$ cat src/rtl/ex_stage_pkg.sv
// Shared CPU parameters: one-hot instruction-type bit indices, reset PC and Tnew encodings.
package cpu_param;

  localparam int INSTR_W = 60;
  localparam logic [31:0] RESET_PC = 32'h0000_3000;

  localparam int I_ADDU = 0;
  localparam int I_SUBU = 1;
  localparam int I_ORI  = 2;
  localparam int I_LW   = 3;
  localparam int I_SW   = 4;
  localparam int I_BEQ  = 5;
  localparam int I_LUI  = 6;
  localparam int I_J    = 7;
  localparam int I_JAL  = 8;
  localparam int I_JR   = 9;
  localparam int I_SLL  = 10;

  // A bubble is encoded as sll $0,$0,0.
  localparam logic [INSTR_W-1:0] ITYPE_NOP = INSTR_W'(1) << I_SLL;

  localparam logic [2:0] TNEW_NOW = 3'd0;
  localparam logic [2:0] TNEW_ALU = 3'd1;
  localparam logic [2:0] TNEW_LW  = 3'd2;

  function automatic logic [2:0] age_tnew(input logic [2:0] t);
    return (t == TNEW_NOW) ? TNEW_NOW : t - 3'd1;
  endfunction

endpackage

$ cat src/rtl/ex_stage_alu.sv
// Combinational result select for the execute stage, keyed by the one-hot instruction type.
module alu
  import cpu_param::*;
#(
  parameter int INSTR_W = 60
) (
  input  logic [31:0]        i_a,
  input  logic [31:0]        i_b,
  input  logic [31:0]        i_imm32,
  input  logic [INSTR_W-1:0] i_itype,
  input  logic [31:0]        i_lui_res,
  input  logic [31:0]        i_pc,
  output logic [31:0]        o_result
);

  // Only a handful of type bits select a result; the rest are don't-care here.
  logic w_unused_itype;
  assign w_unused_itype = ^i_itype;

  always_comb begin
    o_result = 32'h0;
    if (i_itype[I_ADDU])
      o_result = i_a + i_b;
    else if (i_itype[I_SUBU])
      o_result = i_a - i_b;
    else if (i_itype[I_ORI])
      o_result = i_a | i_imm32;
    else if (i_itype[I_LW] || i_itype[I_SW])
      o_result = i_a + i_imm32;
    else if (i_itype[I_SLL])
      o_result = i_b << i_a[4:0];
    else if (i_itype[I_LUI])
      o_result = i_lui_res;
    else if (i_itype[I_JAL])
      o_result = i_pc + 32'd8;
  end

endmodule

$ cat src/rtl/ex_stage.sv
// MIPS execute stage: operand forwarding from MEM/WB, ALU, Tnew aging and the EX/MEM register.
module ex_stage
  import cpu_param::*;
#(
  parameter int          INSTR_W  = 60,
  parameter logic [31:0] RESET_PC = 32'h0000_3000
) (
  input  logic               clk,
  input  logic               reset,
  input  logic [4:0]         raddr0_id_ex,
  input  logic [4:0]         raddr1_id_ex,
  input  logic [4:0]         waddr_id_ex,
  input  logic [31:0]        imm32_id_ex,
  input  logic [INSTR_W-1:0] itype_id_ex,
  input  logic [31:0]        rdata0_id_ex,
  input  logic [31:0]        rdata1_id_ex,
  input  logic [31:0]        lui_res_id_ex,
  input  logic [31:0]        pc_id_ex,
  input  logic [2:0]         tnew_id_ex,
  input  logic [4:0]         mem_fwd_addr,
  input  logic [31:0]        mem_fwd_data,
  input  logic               mem_fwd_ok,
  input  logic [4:0]         wb_fwd_addr,
  input  logic [31:0]        wb_fwd_data,
  input  logic               wb_fwd_we,
  output logic [4:0]         raddr1_ex_mem,
  output logic [4:0]         waddr_ex_mem,
  output logic [31:0]        result_ex_mem,
  output logic [31:0]        store_data_ex_mem,
  output logic [INSTR_W-1:0] itype_ex_mem,
  output logic [31:0]        pc_ex_mem,
  output logic [2:0]         tnew_ex_mem
);

  localparam logic [INSTR_W-1:0] NOP_V = {{(INSTR_W-1){1'b0}}, 1'b1} << I_SLL;

  logic [31:0] w_opa, w_opb, w_result;

  function automatic logic [31:0] fwd_sel(input logic [4:0] ra, input logic [31:0] rd,
                                          input logic [4:0] ma, input logic [31:0] md,
                                          input logic mok, input logic [4:0] wa,
                                          input logic [31:0] wd, input logic wwe);
    if (ra != 5'd0 && ra == ma && mok) return md;
    else if (ra != 5'd0 && ra == wa && wwe) return wd;
    else return rd;
  endfunction

  // For sll the rs slot carries shamt, not a register value, so it must bypass forwarding.
  always_comb begin
    w_opa = rdata0_id_ex;
    if (!itype_id_ex[I_SLL])
      w_opa = fwd_sel(raddr0_id_ex, rdata0_id_ex, mem_fwd_addr, mem_fwd_data, mem_fwd_ok,
                      wb_fwd_addr, wb_fwd_data, wb_fwd_we);
    w_opb = fwd_sel(raddr1_id_ex, rdata1_id_ex, mem_fwd_addr, mem_fwd_data, mem_fwd_ok,
                    wb_fwd_addr, wb_fwd_data, wb_fwd_we);
  end

  alu #(.INSTR_W(INSTR_W)) u_alu (
    .i_a       (w_opa),
    .i_b       (w_opb),
    .i_imm32   (imm32_id_ex),
    .i_itype   (itype_id_ex),
    .i_lui_res (lui_res_id_ex),
    .i_pc      (pc_id_ex),
    .o_result  (w_result)
  );

  // EX/MEM pipeline register
  always_ff @(posedge clk) begin
    if (reset) begin
      raddr1_ex_mem     <= 5'd0;
      waddr_ex_mem      <= 5'd0;
      result_ex_mem     <= 32'h0;
      store_data_ex_mem <= 32'h0;
      itype_ex_mem      <= NOP_V;
      pc_ex_mem         <= RESET_PC;
      tnew_ex_mem       <= TNEW_NOW;
    end else begin
      raddr1_ex_mem     <= raddr1_id_ex;
      waddr_ex_mem      <= waddr_id_ex;
      result_ex_mem     <= w_result;
      store_data_ex_mem <= w_opb;
      itype_ex_mem      <= itype_id_ex;
      pc_ex_mem         <= pc_id_ex;
      tnew_ex_mem       <= age_tnew(tnew_id_ex);
    end
  end

endmodule

$ cat config.mk
export PLATFORM = asap7
export DESIGN_NAME = ex_stage
export DESIGN_NICKNAME = d
export VERILOG_FILES = /design/src/rtl/ex_stage_pkg.sv /design/src/rtl/ex_stage_alu.sv /design/src/rtl/ex_stage.sv
export SDC_FILE = /design/constraint.sdc
export NUM_CORES = 1
export LEC_CHECK = 0
export BUFFER_PORTS_ARGS = -buffer_cell BUFx4_ASAP7_75t_R
export CORE_UTILIZATION = 57
export CORNER = BC
export DETAILED_ROUTE_END_ITERATION = 8
export GPL_TIMING_DRIVEN = 0
export PLACE_DENSITY = 0.91
export SYNTH_ARGS = -nofsm -noshare
export SYNTH_HDL_FRONTEND = slang
export SYNTH_HIERARCHICAL = 1
export SYNTH_MINIMUM_KEEP_SIZE = 0
export SYNTH_SLANG_ARGS = --single-unit
$ cat constraint.sdc
# times in ps, capacitances in fF
create_clock -name clk -period 655 [get_ports clk]
set_clock_uncertainty 20 [all_clocks]
set_input_delay 131 -clock clk [delete_from_list [all_inputs] [get_ports clk]]
set_output_delay 131 -clock clk [all_outputs]
set_load 1 [all_outputs]
==> results of run 1 <==
-- layout by cell type, fill, tap and decap left out, drive strengths merged, types with 14 or more instances in the layout --
cell type	synthesis	routed
BUF	185	682
AND2	326	326
INV	260	268
DFFHQN	169	169
AO21	148	148
OA21	146	146
AND3	136	136
XNOR2	114	114
NAND2	101	101
OA211	88	88
XOR2	83	83
MAJ	80	80
OR3	76	76
AO221	76	76
OR2	75	75
OA31	69	69
NOR2	38	38
OAI21	35	35
AND4	30	30
AOI21	23	23
AOI22	22	22
AO22	17	17
OA22	15	15
AOI211	14	14
-- through the flow --
| stage | setup TNS [ps] | std cells | hold WS (ps) | power (W) |
|---|---|---|---|---|
| finish | 0 | 3099 | 53.8 | 0.00182 |
| global route | 0 | 3099 | 50.9 | 0.00186 |
| CTS | 0 | 3099 | 57.5 | 0.00181 |
| detailed placement | -3.19 | 3067 | 131 | 0.00132 |
| global placement | 0 | 3067 | 131 | 0.00131 |
| floorplan | 0 | 2423 | 113 | 0.00110 |
-- final cells by class --
| cell class | count | area [µm²] |
|---|---|---|
| Clock buffer | 17 | 5.31 |
| Timing Repair Buffer | 480 | 49.0 |
| Tap cell | 164 | 4.78 |
| Fill cell | 2325 | 146 |
| Buffer | 185 | 14.6 |
| Sequential cell | 169 | 49.3 |
| Inverter | 260 | 11.4 |
| Clock inverter | 15 | 3.59 |
| Multi-Input combinational cell | 1809 | 208 |
-- path summary, 6_finish.rpt --
kind / startpoint / to / slack, ps / cells past startpoint
setup / recovery: raddr0_id_ex[3] / result_ex_mem[24] / 52 / 22
hold / removal: itype_id_ex[8] / itype_ex_mem[8] / 54 / 2
-- routing by layer --
layer | share of wire (%) | global-route usage [%] | wire length, µm | vias up
M5 | 4.9 | 5.81 | 458 | 16
M3 | 47 | 37.2 | 4330 | 2944
M2 | 30 | 38.6 | 2820 | 13700
M7 | 0 | 0 | 0 | -
M6 | 0.13 | 0 | 12 | 4
M4 | 18 | 7.86 | 1670 | 419
M1 | - | - | - | 9436
-- registers in the layout (all words and copies together) (netlist names) --
register,flops
result_ex_mem,32
raddr1_ex_mem,5
waddr_ex_mem,5
itype_ex_mem,60
pc_ex_mem,32
tnew_ex_mem,3
store_data_ex_mem,32
-- logic make-up (layout without fill, tap and decap cells) --
logic type | count (synthesis) | in the layout | share of synthesized area (%)
AND/OR/NAND/NOR | 821 | 821 | 26.0
AO/OA/AOI/OAI | 708 | 708 | 32.4
buffers and inverters | 445 | 957 | 9.16
XOR/XNOR | 197 | 197 | 11.2
flip-flops | 169 | 169 | 17.4
adder cells (fa/ha/maj) | 83 | 83 | 3.92
-- critical path: cells and delay by family --
family | cells | cell delay (ps)
and+or+nand+nor | 5 | 114
adders and majority gates | 2 | 45
AOI/OAI and AO/OA | 8 | 197
xor gates and xnor gates | 1 | 21
buffers and inverters | 6 | 123
-- power by group through the flow --
stage | Combinational [W] | Sequential, W | Clock, W
6_report | 0.000899 | 0.000427 | 0.000495
5_1_grt | 0.000919 | 0.000427 | 0.000511
3_3_place_gp | 0.000873 | 0.000437 | 0
4_1_cts | 0.000886 | 0.000427 | 0.000496
2_1_floorplan | 0.000667 | 0.000436 | 0
3_5_place_dp | 0.000882 | 0.000438 | 0
==> summary.md, run 1 <==
| Metric | Value |
|---|---|
| Result of the run | finished, final reports clean |
| Total die area | 591 µm² |
| Cell area after synthesis | 284 µm² |
| Finished Cell Area | 346 µm² |
| Leakage Power | 236 nW |
| Number of port buffers | 480 |
| Total of max-cap violations | 0 |
| Number of storage elements in the synthesis netlist | 169 |
| Largest stage delay, worst path | 31 ps |
| Post-synthesis async set-or-reset flop share | 0% |
| Number of DRC violations after detailed routing | 0 |
| Critical-path maximum fanout | 10 |
| Clock root buffer master | BUFx8_ASAP7_75t_R |
| Top flip-flop cell by instance count after synthesis | DFFHQNx1_ASAP7_75t_R |
| Part of the power in the clock network | 27.2% |
| Achievable clock frequency | 1.66 GHz |
| Number of DRC markers after the initial detailed-route iteration | 668 |
| Top area cells in the synthesized netlist | DFFHQNx1_ASAP7_75t_R, AND2x2_ASAP7_75t_R, XNOR2x2_ASAP7_75t_R |
| Global-route wire length before repair | 13,400 µm |
| Worst relative slew slack | 76.7% |
| Area Overhead vs Synth | 22.1% |
| Deepest clock path buffer count | 2 |
| Critical Path Slowest Stage Cell | BUFx2_ASAP7_75t_R |
| Clock transition time at the flip-flop clock pins of the worst setup and hold paths | 15 ps |
| Total wire length | 9290 µm |
| Number of detailed-route iterations in the first pass | 4 |
| Overall track demand over capacity in global routing | 18.3% |
| CTS tree | built |
| Final setup viols | 0 |
| Slew Limit Fails | 0 |
| Routed wire per std cell | 3.00 µm |
| CTS buffer count | 17 |
| Crit share post-route | 92.1% |
| Hold Violations, Final | 0 |
| Cell Rows | 82 |
| Post-detailed-route via-to-cell ratio | 8.56 |
| Antenna-violating nets left | 0 |
| Gate Count Post-Synth | 2,423 |
| Min-Delay Path Class | in2reg |
| Area share of the largest cell type after synthesis | 17.4% |
| Chain of cells forming the critical path | BUFx4 > XNOR2x2 > AND4x1 > AND4x1 > BUFx6f > OAI21x1 > AO221x1 > BUFx3 > BUFx2 > BUFx2 > AND2x2 > FAx1 > INVx1 > MAJx2 > OA211x2 > OA211x2 > OA211x2 > OA211x2 > OA211x2 > OA31x2 > OR4x1 > AND2x2 |
| Arrival time at the worst endpoint | 639 ps |
| Switching power as a share of total power | 35.5% |
| Minimum period implied by the final worst setup slack | 603 ps |
| Number of global-route vias before repair | 23,700 |
| Required time of the critical path | 691 ps |
| Power density cells | 5260 nW/µm² |
| Proportion of synthesized chip area in sequential cells | 17.4% |
| Syn_area_per_cell | 0.117 µm² |
| Placer congestion estimate | 0.734 |
| Share of post-route cells with drive strength above 1 | 59.7% |
| Worst Setup Slack post-DPL | -2.10 ps |
| Switching power of the nets | 0.000646 W |
| Combinational share of power | 49.4% |
| Overall die height | 24.3 µm |
| Number of hold buffers added after CTS | 0 |
| Count of nets after finishing | 3,241 |
| Starting utilization of the core area | 57.6% |
| Transition time at the pin with the least slew margin | 74.5 ps |
| Number of antenna repair diodes | 0 |
| Net count after synthesis | 2,742 |
| CP dominant cell by count | OA211x2_ASAP7_75t_R |
| Maximum number of pins on one net before global-route repair | 21 |
| Kind of critical path | in2reg |
| Worst vdd ir | 0.00289 V |
| Crit path capture type | register |
| Most common library cells after synthesis | AND2x2_ASAP7_75t_R, INVx1_ASAP7_75t_R, DFFHQNx1_ASAP7_75t_R |
| Placed cell area | 337 µm² |
| Power Internal | 0.00117 W |
| Fraction of the core area covered by cells at the end of the flow | 70.3% |
| Top cell type by total area after synthesis | DFFHQNx1_ASAP7_75t_R |
| Post-cts repair resize count | 0 |
| Most instantiated library cell after synthesis | AND2x2_ASAP7_75t_R |
| Via total after detailed routing | 26,500 |
| Count of synthesis-stage warnings from yosys | 33 |
| RSZ-0062 raised after global routing | no |
| Synth unique cells | 48 |
| H-tree depth | 4 |
| Clock Sinks | 169 |
| Overflow after GRT | 0 |
| Number of I/O pins | 485 |
| Reg power frac | 23.4% |
| Final HPWL from detailed placement | 7730 µm |
| Min setup slack post-route | 52.0 ps |
| Die width | 24.3 µm |
| Area inside the core boundary | 493 µm² |
| Post-CTS Setup Bufs | 0 |
| Critical Path Source Type | primary input |
Power figures use the tool's default switching activity.
==> inputs of run 2 (changes only) <==
- BUFFER_PORTS_ARGS: -buffer_cell BUFx4_ASAP7_75t_R -> unset
- CORE_UTILIZATION: 57 -> 60
- DONT_BUFFER_PORTS: unset -> 1
- PLACE_DENSITY: 0.91 -> 0.85
==> summary.md, run 2 (same netlist as run 1, synthesis figures left out) <==
| Metric | Value |
|---|---|
| RSZ-0062 raised after global routing | no |
| Power consumption | 0.00168 W |
| Minimum period implied by the final worst setup slack | 589 ps |
| Total area of sequential cells | 49.3 µm² |
| Part of the power in the clock network | 28.9% |
| Overflow after GRT | 0 |
| Kind of critical path | in2reg |
| Slew Limit Fails | 0 |
| Min-Delay Path Class | in2reg |
| Total of max-cap violations | 0 |
| Count of nets after finishing | 2,761 |
| Crit share post-route | 90.0% |
| Achievable clock frequency | 1.70 GHz |
| Area Overhead vs Synth | 4.59% |
| Reg power frac | 25.5% |
| Cell Rows | 80 |
| Global-route wire length before repair | 12,200 µm |
| Transition time at the pin with the least slew margin | 71.0 ps |
| Required time of the critical path | 685 ps |
| Total wire length | 8670 µm |
| Hold Violations, Final | 0 |
| Critical-path maximum fanout | 10 |
| Number of DRC markers after the initial detailed-route iteration | 670 |
| Share of post-route cells with drive strength above 1 | 51.9% |
| Number of global-route vias before repair | 21,000 |
| Area inside the core boundary | 469 µm² |
| Total die area | 564 µm² |
| Arrival time at the worst endpoint | 620 ps |
| Antenna-violating nets left | 0 |
| Most frequent standard cell in the layout excluding fill and tap cells | AND2x2_ASAP7_75t_R |
| Setup TNS | 0 ps |
| Number of hold buffers added after CTS | 0 |
| Flip-flop count of the largest register, all copies and words added | 60 |
| Largest stage delay, worst path | 31 ps |
| Final HPWL from detailed placement | 7270 µm |
| Die width | 23.7 µm |
| Min setup slack post-route | 65.7 ps |
| Chain of cells forming the critical path | XNOR2x2 > AND4x1 > AND4x1 > BUFx6f > OAI21x1 > AO221x1 > BUFx3 > BUFx2 > BUFx2 > AND2x2 > FAx1 > INVx1 > MAJx2 > OA211x2 > OA211x2 > OA211x2 > OA211x2 > OA211x2 > OA31x2 > OR4x1 > AND2x2 |
| Clock Sinks | 169 |
| Number of detailed-route iterations in the first pass | 6 |
| Switching power of the nets | 0.000586 W |
| Number of antenna repair diodes | 0 |
| Commonest cells after routing, fill and taps aside | AND2x2_ASAP7_75t_R, INVx1_ASAP7_75t_R, DFFHQNx1_ASAP7_75t_R, BUFx2_ASAP7_75t_R, AO21x1_ASAP7_75t_R |
| Leakage Power | 200 nW |
| Starting utilization of the core area | 60.5% |
| CTS buffer count | 17 |
| Reg with most FFs | itype_ex_mem |
| Number of DRC violations after detailed routing | 0 |
| Deepest clock path buffer count | 2 |
| Number of I/O pins | 485 |
| Number of port buffers | 0 |
| Maximum number of pins on one net before global-route repair | 19 |
| Via total after detailed routing | 24,000 |
| Combinational share of power | 45.7% |
| Routed wire per std cell | 3.32 µm |
| Power density cells | 5650 nW/µm² |
| Switching power as a share of total power | 35.0% |
| Worst vdd ir | 0.00639 V |
| Fillers | 2,364 |
| Clock root buffer master | BUFx8_ASAP7_75t_R |
| H-tree depth | 4 |
| Power Internal | 0.00109 W |
| Post-detailed-route via-to-cell ratio | 9.18 |
| Final setup viols | 0 |
| CP dominant cell by count | OA211x2_ASAP7_75t_R |
| Placer congestion estimate | 0.735 |
| Fraction of the core area covered by cells at the end of the flow | 63.3% |
| Critical Path Slowest Stage Cell | BUFx2_ASAP7_75t_R |
| Post-CTS Setup Bufs | 0 |
| Crit path capture type | register |
| Clock transition time at the flip-flop clock pins of the worst setup and hold paths | 12 ps |
| Result of the run | finished, final reports clean |
| Worst Setup Slack post-DPL | 17.6 ps |
| CTS tree | built |
| Worst relative slew slack | 77.8% |
| Overall track demand over capacity in global routing | 17.7% |
| Overall die height | 23.7 µm |
| Post-cts repair resize count | 0 |
| Critical Path Source Type | primary input |
| Footprint of the multi-input gates | 208 µm² |
==> run 2: changes by cell type in the layout (fill, tap and decap cells not counted), sizes merged <==
cell,previous run,this run
BUF,682,203
INV,268,270
CKINVDC,7,4
==> run 2: final timing paths <==
path                       startpoint           endpoint  depth (start not counted)
worst max-delay path  mem_fwd_addr[3]  result_ex_mem[24]                         21
worst min-delay path  itype_id_ex[40]   itype_ex_mem[40]                          1
==> run 2: power by group through the flow <==
stage	Clock, W	Combinational (W)	Sequential, W
after detailed placement	0	0.000750	0.000438
after global routing	0.000502	0.000781	0.000428
after CTS	0.000487	0.000752	0.000427
after global placement	0	0.000744	0.000437
after floorplan	0	0.000667	0.000436
final	0.000484	0.000765	0.000427
==> run 2: cell type report <==
| type | instances | area share [%] |
|---|---|---|
| plain buffers | 185 | 4.92 |
| clock buffers | 18 | 1.94 |
| clock inverters | 14 | 0.880 |
| inverters | 260 | 3.84 |
| multi-input cells | 1809 | 70.2 |
| flip-flops and latches | 169 | 16.6 |
| well taps | 160 | 1.57 |
==> run 2: worst max-delay path: cells and delay by family <==
family          cells  cell delay (ps)
compound gates      8              197
xor+xnor            1               19
fa+ha+maj           2               45
buf+inv             5              103
simple gates        5              113
==> run 2: stage by stage <==
| step | instances | cell area [µm²] | hold slack, ps |
|---|---|---|---|
| after floorplan | 2423 | 284 | 113 |
| after global placement | 2583 | 288 | 113 |
| after detailed placement | 2583 | 288 | 113 |
| after CTS | 2615 | 297 | 38.3 |
| after global routing | 2615 | 297 | 33.8 |
| final | 2615 | 297 | 38.1 |
==> run 2: per-layer routing <==
layer	track usage [%]	wire length (µm)	vias to the layer above	share of wire [%]
M2	35.9	2530	12400	29
M6	0	13	3	0.15
M5	5.75	462	17	5.3
M3	34.9	3930	2693	45
M7	0	2	-	0.023
M4	10.0	1740	402	20
M1	-	-	8474	-
